$ cat src/rtl/ram_arb_pkg.sv
// Shared encodings for the RAM access arbiter.
// Holds the FSM state codes, RAM access size codes, direction encoding
// and owner codes, plus a helper that folds the reserved size code onto
// a word access.
package ram_arb_pkg;

  // FSM state encoding (also visible on the top-level dbg_state output)
  localparam logic [1:0] ST_IDLE   = 2'd0;
  localparam logic [1:0] ST_ACCESS = 2'd1;
  localparam logic [1:0] ST_DONE   = 2'd2;

  // RAM access size codes
  localparam logic [1:0] SZ_BYTE = 2'b00;
  localparam logic [1:0] SZ_HALF = 2'b01;
  localparam logic [1:0] SZ_WORD = 2'b10;

  // Direction encoding shared by the CPU, the loader and the RAM
  localparam logic RW_READ  = 1'b1;
  localparam logic RW_WRITE = 1'b0;

  // Owner codes as reported on GNT
  localparam logic OWN_CPU = 1'b0;
  localparam logic OWN_LD  = 1'b1;

  // Size code 11 is reserved and behaves as a word access.
  function automatic logic [1:0] norm_size(input logic [1:0] sz);
    return (sz == 2'b11) ? SZ_WORD : sz;
  endfunction

endpackage

$ cat src/rtl/access_timer.sv
// Access timeout counter.
// Counts ACCESS cycles while en is high and raises expired once the count
// reaches TMO_CYCLES-1, i.e. during the TMO_CYCLES-th enabled cycle.
// Ports:
//   clk, rst_n : clock, asynchronous active-low reset
//   clr        : synchronous clear (held while the arbiter is not in ACCESS)
//   en         : count enable
//   expired    : count has reached TMO_CYCLES-1 (combinational from the count)
module access_timer #(
  parameter int TMO_CYCLES = 15   // must be >= 2
) (
  input  logic clk,
  input  logic rst_n,
  input  logic clr,
  input  logic en,
  output logic expired
);

  localparam int TW = $clog2(TMO_CYCLES);

  logic [TW-1:0] count;

  assign expired = (count == TW'(TMO_CYCLES - 1));

  // Saturates at the expiry value so the counter can never wrap if the
  // owner of en is slow to react.
  always_ff @(posedge clk or negedge rst_n) begin
    if (!rst_n) begin
      count <= '0;
    end else if (clr) begin
      count <= '0;
    end else if (en && !expired) begin
      count <= count + 1'b1;
    end
  end

endmodule

$ cat src/rtl/ram_access_arbiter.sv
// Shares one RAM port between the microprogrammed control unit (MFA/MFC)
// and a word-wide loader/debug port (LD_REQ/LD_ACK).
//
// Ports:
//   CLK, CLR                         clock, asynchronous active-low reset
//   MFA, RW_RAM, CPU_ADDR,
//   CPU_WDATA, CPU_SIZE, MFC         control-unit request side
//   LD_REQ, LD_RW, LD_ADDR,
//   LD_WDATA, LD_ACK                 loader request side
//   RDATA, BUS_ERR                   read data / timeout flag, valid with MFC/LD_ACK
//   GNT                              current/last owner (0 CPU, 1 loader)
//   RAM_MFA, RAM_RW, RAM_ADDR,
//   RAM_WDATA, RAM_SIZE,
//   RAM_RDATA, RAM_MFC               RAM port
//   dbg_state                        FSM state (IDLE=0, ACCESS=1, DONE=2)
//
// Handshake: both requester sides are four-phase. A requester raises its
// request and holds it; the arbiter raises that side's completion and
// holds it until the request drops, then drops it one edge later. The
// RAM side sees RAM_MFA held high for the whole access; RAM_MFC is only
// looked at while RAM_MFA is high.
module ram_access_arbiter
  import ram_arb_pkg::*;
#(
  parameter int ADDR_W     = 8,
  parameter int TMO_CYCLES = 15   // must be >= 2
) (
  input  logic              CLK,
  input  logic              CLR,
  input  logic              MFA,
  input  logic              RW_RAM,
  input  logic [ADDR_W-1:0] CPU_ADDR,
  input  logic [31:0]       CPU_WDATA,
  input  logic [1:0]        CPU_SIZE,
  output logic              MFC,
  input  logic              LD_REQ,
  input  logic              LD_RW,
  input  logic [ADDR_W-1:0] LD_ADDR,
  input  logic [31:0]       LD_WDATA,
  output logic              LD_ACK,
  output logic [31:0]       RDATA,
  output logic              BUS_ERR,
  output logic              GNT,
  output logic              RAM_MFA,
  output logic              RAM_RW,
  output logic [ADDR_W-1:0] RAM_ADDR,
  output logic [31:0]       RAM_WDATA,
  output logic [1:0]        RAM_SIZE,
  input  logic [31:0]       RAM_RDATA,
  input  logic              RAM_MFC,
  output logic [1:0]        dbg_state
);

  logic [1:0] state;
  logic       grant_ld;
  logic       owner_req;
  logic       tmo_expired;

  assign dbg_state = state;

  // Loader wins if it is the only requester, or on a tie when the CPU
  // held the port last. GNT resets to the loader so the CPU takes the
  // first tie.
  always_comb begin
    grant_ld  = LD_REQ && (!MFA || (GNT == OWN_CPU));
    owner_req = (GNT == OWN_LD) ? LD_REQ : MFA;
  end

  access_timer #(
    .TMO_CYCLES(TMO_CYCLES)
  ) u_timer (
    .clk    (CLK),
    .rst_n  (CLR),
    .clr    (state != ST_ACCESS),
    .en     (state == ST_ACCESS),
    .expired(tmo_expired)
  );

  always_ff @(posedge CLK or negedge CLR) begin
    if (!CLR) begin
      state     <= ST_IDLE;
      MFC       <= 1'b0;
      LD_ACK    <= 1'b0;
      RDATA     <= '0;
      BUS_ERR   <= 1'b0;
      GNT       <= OWN_LD;
      RAM_MFA   <= 1'b0;
      RAM_RW    <= 1'b0;
      RAM_ADDR  <= '0;
      RAM_WDATA <= '0;
      RAM_SIZE  <= '0;
    end else begin
      case (state)
        ST_IDLE: begin
          if (MFA || LD_REQ) begin
            GNT     <= grant_ld;
            RAM_MFA <= 1'b1;
            state   <= ST_ACCESS;
            if (grant_ld) begin
              RAM_RW    <= LD_RW;
              RAM_ADDR  <= LD_ADDR;
              RAM_WDATA <= LD_WDATA;
              RAM_SIZE  <= SZ_WORD;
            end else begin
              RAM_RW    <= RW_RAM;
              RAM_ADDR  <= CPU_ADDR;
              RAM_WDATA <= CPU_WDATA;
              RAM_SIZE  <= norm_size(CPU_SIZE);
            end
          end
        end

        ST_ACCESS: begin
          // RAM_MFC is tested first so a completion in the last allowed
          // cycle beats the timeout.
          if (RAM_MFC || tmo_expired) begin
            RAM_MFA <= 1'b0;
            state   <= ST_DONE;
            if (GNT == OWN_LD) LD_ACK <= 1'b1;
            else               MFC    <= 1'b1;
            if (RAM_MFC) begin
              BUS_ERR <= 1'b0;
              if (RAM_RW == RW_READ) RDATA <= RAM_RDATA;
            end else begin
              // A timed-out access returns zero data regardless of
              // direction so stale data is never mistaken for a result.
              BUS_ERR <= 1'b1;
              RDATA   <= '0;
            end
          end
        end

        ST_DONE: begin
          if (!owner_req) begin
            MFC     <= 1'b0;
            LD_ACK  <= 1'b0;
            BUS_ERR <= 1'b0;
            state   <= ST_IDLE;
          end
        end

        default: begin
          state <= ST_IDLE;
        end
      endcase
    end
  end

endmodule

$ cat config.mk
export PLATFORM = ihp-sg13g2
export DESIGN_NAME = ram_access_arbiter
export DESIGN_NICKNAME = d
export VERILOG_FILES = /design/src/rtl/ram_arb_pkg.sv /design/src/rtl/access_timer.sv /design/src/rtl/ram_access_arbiter.sv
export SDC_FILE = /design/constraint.sdc
export NUM_CORES = 1
export LEC_CHECK = 0
export BUFFER_PORTS_ARGS = -buffer_cell sg13g2_buf_2
export CAP_MARGIN = 0
export CORE_MARGIN = 20
export CORE_UTILIZATION = 48
export CTS_CLUSTER_SIZE = 8
export DETAILED_ROUTE_END_ITERATION = 8
export HOLD_SLACK_MARGIN = 0.08
export MAX_ROUTING_LAYER = Metal4
export PLACE_DENSITY = 0.87
export REMOVE_ABC_BUFFERS = 1
export SLEW_MARGIN = 5
export SYNTH_ARGS = -nofsm -noshare
export SYNTH_HDL_FRONTEND = slang
export SYNTH_SLANG_ARGS = --single-unit
$ cat constraint.sdc
create_clock -name CLK -period 1.35 [get_ports CLK]
set_input_delay 0.0675 -clock CLK [delete_from_list [all_inputs] [get_ports CLK]]
set_output_delay 0.0675 -clock CLK [all_outputs]
set_load 0.1 [all_outputs]
* After elaboration in Yosys (flattened, before gate mapping) *
Index checks and enable logic that the tools add are counted.

storage, ports and cells
  latch bits = 0
  flip-flop bits (word level) = 86
  input bits = 121
  ROM bits = 0
  memory bits (writable) = 0
  output and inout port bits = 82
  memories = 0
  word-level logic and storage cells = 70

operators by class
  multipliers = 0
  div/mod/pow operators = 0
  mux-type cells = 27
  order comparisons = 0
  equal/unequal tests = 11
  shifts and indexed selects = 0
  $add $sub $neg = 1
  bitwise gates (word level) = 1
  reduce and logical (&&, ||, !) cells = 18

operators by type and width
  kind                                                                      number
  32-bit 2-to-1 mux                                                         3
  2-bit inequality test (second input constant)                             6
  3-bit AND reduction                                                       4
  1-bit 2-to-1 mux                                                          11
  2-bit 2-to-1 mux                                                          5
  4-bit 2-to-1 mux                                                          2
  8-bit 2-to-1 mux                                                          1
  1-bit case mux with 2 select lines                                        4
  4-bit AND reduction                                                       2
  2-bit case mux with 3 select lines                                        1
  2-bit nonzero test                                                        3
  4-bit by 1-bit adder with 4-bit output (second input constant)            1
  2-bit equality test (second input constant)                               2
  4-bit equality test (second input constant)                               1
  1-bit logical OR                                                          3
  2-bit by 1-bit equality test with 1-bit output (second input constant)    1
  1-bit logical AND                                                         2
  1-bit zero test                                                           2
  2-bit zero test                                                           1
  2-bit by 1-bit inequality test with 1-bit output (second input constant)  1
  2-bit AND reduction                                                       1
  1-bit inverter                                                            1

* Depth between registers and ports, before layout *
Gate-level depths: netlist (run 1).

  depth in word-level cells = 5
  mapped depth = 7
  depth with buffers taken out = 4

* Cells and area by module *
From an unflattened synthesis (run 1), not the netlist that was laid out.

unflattened totals
  cells, all modules = 497
  area, all modules = 8560.6 um^2

by module, submodules not included
  module              cells an instance  area an instance (um^2)  times used  sequential area each (um^2)
  ram_access_arbiter  479                8224.9                   1           4017.1
  access_timer        18                 335.7                    1           196.0

* Worst setup path before layout (run 1) *
OpenSTA, ideal clock, no wires.

  path kind = flip-flop to flip-flop
  start point = register state[0] (netlist: dbg_state[0])
  end point = register RDATA[0]
  required time = 1.227 ns
  arrival = 1.206 ns
  path buffers = 2
  setup time = 0.123 ns
  path slack = 0.021 ns
  stages on the path, launching flop included = 7
  period minus slack after synthesis = 1.329 ns
  cells stage by stage = dfrbpq_1 -> nand2b_2 -> or3_1 -> a22oi_1 -> buf_4 -> buf_8 -> o21ai_1

on the way
  word-level cells in the longest chain between the ends = 2

RTL lines
  item                                            RTL line                   source
  start, declared                                 ram_access_arbiter.sv:54   logic [1:0] state;
  start signal, assigned                          ram_access_arbiter.sv:81   state <= ST_IDLE;
  start signal, assigned                          ram_access_arbiter.sv:98   state <= ST_ACCESS;
  start signal, assigned                          ram_access_arbiter.sv:118  state <= ST_DONE;
  2-bit by 1-bit equality test with 1-bit output  ram_access_arbiter.sv:93   case (state)
  3-bit AND reduction (no source line)            -
  end signal, assigned                            ram_access_arbiter.sv:84   RDATA <= '0;
  end signal, assigned                            ram_access_arbiter.sv:123  if (RAM_RW == RW_READ) RDATA <= RAM_RDATA;
  end signal, assigned                            ram_access_arbiter.sv:128  RDATA <= '0;
  end, declared                                   ram_access_arbiter.sv:41   output logic [31:0] RDATA,

No other way between the ends.
A chain may end at the register's enable or synchronous reset.

* Worst setup path after layout (run 1) *
  start point = register GNT
  end point = register RAM_RW

on the way
  word-level cells in the longest chain between the ends = 4

RTL lines
  item                    RTL line                   source
  start, declared         ram_access_arbiter.sv:43   output logic GNT,
  start signal, assigned  ram_access_arbiter.sv:96   GNT <= grant_ld;
  1-bit inverter          ram_access_arbiter.sv:65   grant_ld = LD_REQ && (!MFA || (GNT == OWN_CPU));
  1-bit logical OR        ram_access_arbiter.sv:65
  1-bit logical AND       ram_access_arbiter.sv:65
  1-bit 2-to-1 mux        ram_access_arbiter.sv:99   if (grant_ld) begin
  end signal, assigned    ram_access_arbiter.sv:88   RAM_RW <= 1'b0;
  end signal, assigned    ram_access_arbiter.sv:100  RAM_RW <= LD_RW;
  end signal, assigned    ram_access_arbiter.sv:105  RAM_RW <= RW_RAM;
  end, declared           ram_access_arbiter.sv:45   output logic RAM_RW,

No other way between the ends.

==> results.yml, run 1 <==
status:
  status: "finished, violations left"
  violations: "fanout limit"
worst_setup_path:
  critPathMaxStageDelay_ns: 0.41
  path_cells: "nand2b_1 > buf_1 > a22oi_1 > dlygate4sd3_1 > a21oi_1"
  cp-end-kind: "flip-flop"
  crit_arrival_ns: 1.49
  r2r_start: "GNT"
  rrSetupSlack_ns: 0.06
  crit_fanout: 8
  cp-startpoint: "GNT"
  r2r.worst_path.cells: 5
  path_buf_inv: 2
  worstSetupStartpointType: "flip-flop"
  critPathKind: "reg -> reg"
  worst_r2r_endpoint: "RAM_RW"
  cp.required_ns: 1.55
  slowest_stage: "dlygate4sd3_1"
  crit_family: "buffers and inverters"
logic_synthesis:
  syn_inst: 430
  yosys_warnings: 1
  synth.area.top_cells: "dfrbpq_1 59%, a22oi_1 6.3%, a21oi_1 5.8%"
  synth_seq_area_share_pct: 58.7
  synth_top_cell_by_area: "dfrbpq_1"
  syn_avg_cell_area_sq_um: 16.7
  synth_cell_types: 21
  synth.top_cell.area_share_pct: 58.7
  syn_area_sq_mm: 0.00718
  synth_seq_cells: 86
global_route:
  grt_usage_pct: 17.4
  grt_pass1_wl_microns: 35900
  grt_max_degree: 17
  antenna_found_initial: 0
  grt_pass1_vias: 4656
  grt-ovfl-total: 0
cts:
  clk_path_buf_depth: 2
  htreeDepth: 4
  cts-root-buf: "buf_4"
  cts_buffers: 17
  clkTransAtPathRegs_ns: 0.03
  cts_tree: "built"
  worstSkewPairLatency_ns: 0.33
  cts.sinks: 86
sta:
  fin_crit_sh_pct: 95.5
  period_needed_ns: 1.29
  fmax_ghz: 0.776
  fanout_violations: 1
  skew_ns: 0.00483
  setup_viol: 0
  rsz0062_at_grt: "false"
  worst_pin_slew_ns: 0.261
  maxSlewHeadroom_pct: 89.6
  finalHoldViolations: 0
  drv_slew: 0
  fin_setup_tns_ns: 0
power:
  max-vdd-ir-drop_v: 0.0185
  p_leak_nw: 291
  pwr_density_cell_mw_per_mm2: 1190
floorplan:
  start_util_pct: 50.3
  io_pins: 203
  die_w_microns: 162
  row_count: 31
  dieArea_sq_mm: 0.0263
  die_h_microns: 162
  coreArea_sq_mm: 0.0143
  taps: 0
routing:
  dr.pass1.iters: 5
  wl_metal2_microns: 14000
  wl_metal4_microns: 2250
  drc_errors: 0
  drt-initial-drc-count: 488
  wl_metal3_microns: 8660
  routed_wl_microns: 24900
  vias_per_cell: 6.03
  drtAntennaViolNets: 0
  num_vias: 4933
  wl_per_cell_microns: 30.5
finish:
  final_common_cell: "buf_2"
  layout-drive-gt1-share_pct: 29.1
  fin_util_pct: 81.6
  fill_cells: 482
  final_net_count: 931
  final_cell_mix: "216 x buf_2, 119 x dlygate4sd3_1, 86 x dfrbpq_1, 55 x buf_1"
  n_antenna_cell: 0
  synthToLayoutAreaGrowth_pct: 62.5
place:
  dp.final_hpwl_microns: 15900
  port_buffers: 202
  place_congestion: 0.732
run:
  maxCapViolCount: 0
hold_path:
  holdPathEnd: "RAM_WDATA[6]"
  min_from: "LD_REQ"
  min_path_cells: 4
  hp-class: "in -> reg"
==> metal layers <==
| layer | global-route usage, % | vias up | part of all wire, % |
|---|---|---|---|
| Metal5 | - | - | 0 |
| Metal4 | 0.698 | 0 | 9.0 |
| Metal3 | 14.8 | 317 | 35 |
| Metal2 | 37.4 | 2345 | 56 |
| Metal1 | - | 2271 | - |
==> where the power goes <==
part | internal (mW) | switching, mW | total, mW
logic | 1.58 | 5.28 | 6.86
registers | 5.01 | 0.456 | 5.47
clock network | 0.914 | 0.669 | 1.58
==> worst max-delay path by stage <==
| stage | end | slack (ns) | depth (start not counted) |
|---|---|---|---|
| 5_1_grt | RAM_RW | 0.01 | 5 |
| 4_1_cts | RAM_WDATA[26] | 0.05 | 6 |
| 3_3_place_gp | RAM_WDATA[6] | 0.20 | 8 |
| 3_5_place_dp | RDATA[5] | 0.13 | 5 |
| 6_report | RAM_RW | 0.06 | 5 |
| 2_1_floorplan | RAM_SIZE[0] | -2.19 | 3 |
==> through the flow <==
stage	setup WS (ns)	hold slack, ns	power (mW)	cells	cell area, sq um
2_1_floorplan	-2.19	0.163	10.1	399	6870
3_3_place_gp	0.202	0.227	11.8	669	9240
3_5_place_dp	0.132	0.231	11.9	669	9240
4_1_cts	0.0529	0.0931	13.8	815	11600
5_1_grt	0.00965	0.112	14.4	818	11700
6_report	0.0613	0.113	13.9	818	11700
==> cells in the mapped netlist <==
library cell / count
buf_2: 15
nor2_1: 51
o21ai_1: 37
dfrbpq_1: 86
xor2_1: 2
buf_4: 1
nand3b_1: 2
mux2_1: 1
xnor2_1: 1
a22oi_1: 42
buf_1: 12
inv_1: 40
nor3_1: 7
nand3_1: 5
nand2b_1: 2
or3_1: 1
a21oi_1: 46
nand2b_2: 1
buf_8: 3
and2_1: 41
nand2_1: 34
==> final cells by class <==
type | instances | area (sq um) | share of cell area, %
multi-input cells | 273 | 2450 | 21.0
inverters | 40 | 218 | 1.87
repair buffers | 392 | 4340 | 37.2
flip-flops and latches | 86 | 4210 | 36.1
clock inverters | 10 | 54.4 | 0.467
clock buffers | 17 | 392 | 3.36
==> logic make-up (layout without fill, tap and decap cells) <==
family / Yosys count / count (layout) / synth area share (%)
flip-flops: 86 / 86 / 58.7
buffers and inverters: 71 / 459 / 7.33
AND/OR/NAND/NOR: 144 / 144 / 16.3
multiplexers: 1 / 1 / 0.253
AO/OA/AOI/OAI: 125 / 125 / 16.8
XOR/XNOR: 3 / 3 / 0.607
==> what timing repair did <==
| action | CTS | global route |
|---|---|---|
| hold buffers | 119 | 0 |
| setup buffers | 0 | 3 |
| hold endpoints to repair | 81 | 0 |
| gates resized for setup | 0 | 3 |
| setup endpoints to repair | 0 | 7 |
==> worst reg2reg max path, delay by kind of cell (launching register included) <==
| family | cells | stage delay [ns] |
|---|---|---|
| AOI/OAI and AO/OA | 2 | 0.19 |
| buffers and inverters | 2 | 0.63 |
| DFF | 1 | 0.22 |
| and+or+nand+nor | 1 | 0.12 |
==> registers in the layout, summed over array words and instances, names as in the netlist, 2 cells and up <==
register / count
RAM_SIZE: 2
u_timer.count: 4
RAM_ADDR: 8
RDATA: 32
dbg_state: 2
RAM_WDATA: 32
(Power assumes the default switching activity.)
==> inputs of run 2 (changes only) <==
--- a/config.mk
+++ b/config.mk
@@ -13,8 +13,9 @@
 export DETAILED_ROUTE_END_ITERATION = 8
 export HOLD_SLACK_MARGIN = 0.08
 export MAX_ROUTING_LAYER = Metal4
-export PLACE_DENSITY = 0.87
+export PLACE_DENSITY = 0.82
 export REMOVE_ABC_BUFFERS = 1
+export SETUP_SLACK_MARGIN = 0.3
 export SLEW_MARGIN = 5
 export SYNTH_ARGS = -nofsm -noshare
 export SYNTH_HDL_FRONTEND = slang
==> results.yml, run 2 (synthesized netlist as in run 1, its figures left out) <==
sta:
  whs_ns: 0.0992
  period_needed_ns: 1.15
  maxSlewHeadroom_pct: 90.4
  fmax_ghz: 0.870
  skew_ns: 0.00584
  worst_pin_slew_ns: 0.242
  drv_slew: 0
  setup_viol: 0
  finalHoldViolations: 0
  fin_crit_sh_pct: 85.1
  fanout_violations: 1
  rsz0062_at_grt: "true"
power:
  pwr_density_cell_mw_per_mm2: 1190
  p_leak_nw: 276
  max-vdd-ir-drop_v: 0.0161
worst_setup_path:
  cp-startpoint: "dbg_state[1]"
  crit_arrival_ns: 1.35
  crit_end: "RDATA[8]"
  cp-end-kind: "flip-flop"
  worst_r2r_endpoint: "RDATA[8]"
  slowest_stage: "dfrbpq_2"
  r2r_start: "dbg_state[1]"
  critPathKind: "reg -> reg"
  critPathMaxStageDelay_ns: 0.21
  cp.required_ns: 1.55
  rrSetupSlack_ns: 0.20
  r2r.worst_path.cells: 6
  crit_fanout: 5
  worstSetupStartpointType: "flip-flop"
  path_cells: "nand2b_2 > or3_1 > a22oi_1 > buf_4 > buf_8 > o21ai_1"
cts:
  clkTransAtPathRegs_ns: 0.04
  clk_path_buf_depth: 2
  cts-root-buf: "buf_4"
  worstSkewPairLatency_ns: 0.33
  cts.sinks: 86
  cts_tree: "built"
  cts_buffers: 17
  htreeDepth: 4
place:
  place_congestion: 0.731
  port_buffers: 202
  dp.final_hpwl_microns: 16000
  dp_cells: 678
routing:
  vias_per_cell: 6.18
  drc_errors: 0
  drt-initial-drc-count: 562
  routed_wl_microns: 27500
  num_vias: 5193
  wl_per_cell_microns: 32.7
  dr.pass1.iters: 5
  drtAntennaViolNets: 0
finish:
  synthToLayoutAreaGrowth_pct: 69.5
  layout-drive-gt1-share_pct: 34.6
  n_antenna_cell: 0
  largestRegisters: "RAM_WDATA x32, RDATA x32, RAM_ADDR x8"
  final_cells: 840
  final_common_cell: "buf_2"
  fill_cells: 432
  final_cell_mix: "229 x buf_2, 117 x dlygate4sd3_1, 82 x dfrbpq_1, 50 x inv_1, 49 x nor2_1"
  final_net_count: 953
floorplan:
  io_pins: 203
  coreArea_sq_mm: 0.0143
  taps: 0
  dieArea_sq_mm: 0.0263
  die_w_microns: 162
  start_util_pct: 50.3
  die_h_microns: 162
  row_count: 31
global_route:
  grt_pass1_wl_microns: 37400
  grt-ovfl-total: 0
  antenna_found_initial: 0
  grt_usage_pct: 18.1
  grt_max_degree: 17
  grt_pass1_vias: 4785
hold_path:
  hp-class: "in -> reg"
status:
  violations: "fanout limit"
  status: "finished, violations left"
run:
  maxCapViolCount: 0
## run 2: changes by cell type in the layout (fill, tap and decap cells not counted), sizes merged
cell / before / now
dlygate4sd3: 119 / 117
buf: 290 / 314
## run 2: layer usage
layer	share of wire (%)	wire length (microns)	global-route usage (%)	vias to the layer above
Metal1	-	-	-	2314
Metal2	55	15100	38.8	2494
Metal3	34	9300	15.0	385
Metal4	11	3060	1.50	0
Metal5	0	0	-	-
## run 2: repair_timing
action | CTS | global route
setup endpoints to repair | 73 | 72
hold endpoints to repair | 79 | 0
resized for setup | 28 | 63
pin swaps | 3 | 15
setup buffers | 5 | 13
hold buffers | 117 | 0
## run 2: worst min path at each step
stage	startpoint	to	slack [ns]	cells after the start
after floorplan	CLR	BUS_ERR	0.16	0
after global placement	RAM_RDATA[1]	RDATA[1]	0.23	3
after detailed placement	RAM_RDATA[9]	RDATA[9]	0.23	3
after CTS	LD_WDATA[0]	RAM_WDATA[0]	0.08	4
after global routing	LD_WDATA[0]	RAM_WDATA[0]	0.09	4
final	LD_WDATA[0]	RAM_WDATA[0]	0.1	4
## run 2: stage by stage
stage / area, sq um / setup WS, ns / power [mW] / TNS, ns / utilization, %
floorplan: 6870 / -2.19 / 10.1 / -111.89 / -
global placement: 9260 / 0.227 / 11.8 / 0 / 64.8
detailed placement: 9270 / 0.101 / 11.9 / 0 / 64.9
CTS: 11800 / 0.269 / 13.9 / 0 / 82.4
global route: 12200 / 0.179 / 14.9 / 0 / 85.2
finish: 12200 / 0.201 / 14.5 / 0 / 85.2
## run 2: layout make-up
type | instances | area, sq um | area share [%]
Clock buffer | 17 | 392 | 3.22
Clock inverter | 10 | 54.4 | 0.447
Inverter | 40 | 218 | 1.79
Multi-Input combinational cell | 273 | 2520 | 20.7
Sequential cell | 86 | 4220 | 34.7
Timing Repair Buffer | 414 | 4760 | 39.1
## run 2: critical path, delay by kind of cell (launching register included)
family | cells | cell delay [ns]
and+or+nand+nor | 2 | 0.31
DFF | 1 | 0.21
buffers and inverters | 2 | 0.26
AOI/OAI and AO/OA | 2 | 0.23
## run 2: power by group
part,switching (mW),internal (mW)
clock network,0.711,0.916
registers,0.474,5.02
logic,5.49,1.86
==> inputs of run 3 (changes only) <==
--- a/config.mk
+++ b/config.mk
@@ -5,6 +5,7 @@
 export SDC_FILE = /design/constraint.sdc
 export NUM_CORES = 1
 export LEC_CHECK = 0
+export ABC_AREA = 1
 export BUFFER_PORTS_ARGS = -buffer_cell sg13g2_buf_2
 export CAP_MARGIN = 0
 export CORE_MARGIN = 20
==> results.yml, run 3 <==
run:
  maxCapViolCount: 0
floorplan:
  start_util_pct: 50.5
  row_count: 31
  dieArea_sq_mm: 0.0266
  die_h_microns: 163
  taps: 0
  die_w_microns: 163
  io_pins: 203
  coreArea_sq_mm: 0.0144
power:
  max-vdd-ir-drop_v: 0.0268
  internal-power_mw: 7.62
  power.switching_mw: 6.73
  p_seq_share_pct: 38.4
  p_comb_share_pct: 50.6
  p_total_mw: 14.4
  p_clk_share_pct: 11.0
  switching_share_pct: 46.9
  p_leak_nw: 296
  pwr_density_cell_mw_per_mm2: 1210
cts:
  cts.sinks: 86
  clk_path_buf_depth: 2
  cts_buffers: 17
  htreeDepth: 4
  cts_tree: "built"
  worstSkewPairLatency_ns: 0.34
  cts-root-buf: "buf_4"
  clkTransAtPathRegs_ns: 0.03
worst_setup_path:
  crit_end: "RAM_WDATA[6]"
  rrSetupSlack_ns: 0.28
  r2r_start: "GNT"
  worst_r2r_endpoint: "RAM_WDATA[6]"
  critPathKind: "reg -> reg"
  worstSetupStartpointType: "flip-flop"
  r2r.worst_path.cells: 7
  cp-end-kind: "flip-flop"
  crit_fanout: 8
  crit_arrival_ns: 1.26
  cp.required_ns: 1.53
  cp-startpoint: "GNT"
logic_synthesis:
  synth_seq_area_share_pct: 58.0
  syn_area_sq_mm: 0.00727
  yosys_warnings: 1
  syn_avg_cell_area_sq_um: 16.6
  syn_inst: 438
  synth_seq_cells: 86
  ys_top_cells_by_count: "109 x nand2_1, 86 x dfrbpq_1, 53 x inv_1, 45 x a21oi_1, 42 x a22oi_1"
  synth.top_cell.area_share_pct: 58.0
  synth_top_cell_by_area: "dfrbpq_1"
  synth-main-ff-cell: "dfrbpq_1"
  synth.area.top_cells: "dfrbpq_1 58%, nand2_1 11%, a22oi_1 6.3%"
  synth.most_common_cell: "nand2_1"
  synth_cell_types: 22
global_route:
  antenna_found_initial: 0
  grt-ovfl-total: 0
  grt_max_degree: 17
  grt_pass1_vias: 4929
  gr-max-usage-layer: "Metal2"
  metal2_usage_pct: 33.1
  grt_usage_pct: 18.0
  metal4_usage_pct: 1.71
  grt_util_metal3_pct: 19.1
  grt_pass1_wl_microns: 37700
place:
  port_buffers: 202
  place_congestion: 0.794
  dp.final_hpwl_microns: 16300
  pre_cts_ws_ns: 0.235
routing:
  vias_per_cell: 6.12
  wl_per_cell_microns: 32.6
  drt-initial-drc-count: 476
  routed_wl_microns: 27000
  drtAntennaViolNets: 0
  drc_errors: 0
  dr.pass1.iters: 4
  num_vias: 5076
finish:
  largestRegisters: "RAM_WDATA x32, RDATA x32, RAM_ADDR x8"
  final_common_cell: "buf_2"
  final_net_count: 942
  fill_cells: 464
  multi_input_area_sq_mm: 0.00236
  final-seq-area_sq_mm: 0.00422
  final_cell_mix: "224 x buf_2, 121 x dlygate4sd3_1, 106 x nand2_1, 83 x dfrbpq_1, 63 x inv_1"
  n_antenna_cell: 0
  layout-drive-gt1-share_pct: 33.3
  synthToLayoutAreaGrowth_pct: 62.9
sta:
  finalHoldViolations: 0
  setup_viol: 0
  drv_slew: 0
  period_needed_ns: 1.07
  fmax_ghz: 0.932
  fanout_violations: 1
  worst_pin_slew_ns: 0.236
  rsz0062_at_grt: "false"
  skew_ns: 0.00612
  postLayoutSetupSlackWorst_ns: 0.277
  fin_setup_tns_ns: 0
  fin_crit_sh_pct: 79.5
  maxSlewHeadroom_pct: 90.6
hold_path:
  hp-class: "in -> reg"
status:
  status: "finished, violations left"
  violations: "fanout limit"
run 3: per-stage QoR:
step | instance area (sq um) | hold WS, ns | instances | utilization [%]
after global placement | 9280 | 0.241 | 680 | 64.4
after detailed placement | 9280 | 0.245 | 680 | 64.4
after floorplan | 6860 | 0.165 | 403 | -
after CTS | 11700 | 0.0935 | 828 | 81.4
final | 11800 | 0.126 | 829 | 82.2
after global routing | 11800 | 0.125 | 829 | 82.2
run 3: what timing repair did:
item                                   4_1_cts  5_1_grt
cloned                                       0        0
hold buffers                               121        0
gates resized for setup                     10       35
pin swaps                                    0        1
endpoints found under the hold margin       83        0
setup buffers                                0        1
setup endpoints to repair                   53       72
run 3: area by class of cell:
cell class | count | area share [%]
Multi-Input combinational cell | 262 | 19.9
Clock inverter | 10 | 0.460
Timing Repair Buffer | 399 | 38.1
Inverter | 55 | 2.59
Sequential cell | 86 | 35.6
Clock buffer | 17 | 3.31
run 3: cells by family (layout without fill, tap and decap cells):
family	count (synthesis)	after routing	synth area share [%]
AOI/OAI and AO/OA	92	92	12.6
buffers and inverters	90	481	9.86
DFF	86	86	58.0
and+or+nand+nor	170	170	19.6
run 3: critical path, cell delays in order, from the launching register on:
cell	delay, ns
dfrbpq_2	0.20
inv_2	0.06
nand2_1	0.07
nand2_2	0.08
buf_4	0.13
buf_2	0.14
a21oi_1	0.10
a22oi_1	0.14
run 3: power by group through the flow:
stage | sequential (mW) | clock [mW] | combinational, mW
6_report | 5.51 | 1.57 | 7.27
5_1_grt | 5.58 | 1.69 | 7.54
4_1_cts | 5.43 | 1.59 | 6.90
3_5_place_dp | 5.45 | 0 | 6.64
3_3_place_gp | 5.44 | 0 | 6.51
2_1_floorplan | 9.03 | 0 | 1.39
run 3: worst min path at each step:
stage                 from            to  slack [ns]  depth (start not counted)
2_1_floorplan          CLR       BUS_ERR        0.16                          0
3_3_place_gp   LD_WDATA[9]  RAM_WDATA[9]        0.24                          3
3_5_place_dp    LD_ADDR[6]   RAM_ADDR[6]        0.25                          3
4_1_cts                MFA  RAM_WDATA[8]        0.09                          6
5_1_grt                MFA       RAM_MFA        0.13                          4
6_report               MFA       RAM_MFA        0.13                          4
run 3: layer usage:
layer | part of all wire (%) | routed length (microns) | vias to the layer above
Metal1 | - | - | 2310
Metal2 | 46 | 12400 | 2384
Metal3 | 43 | 11600 | 382
Metal4 | 11 | 2900 | 0
Metal5 | 0 | 0 | -
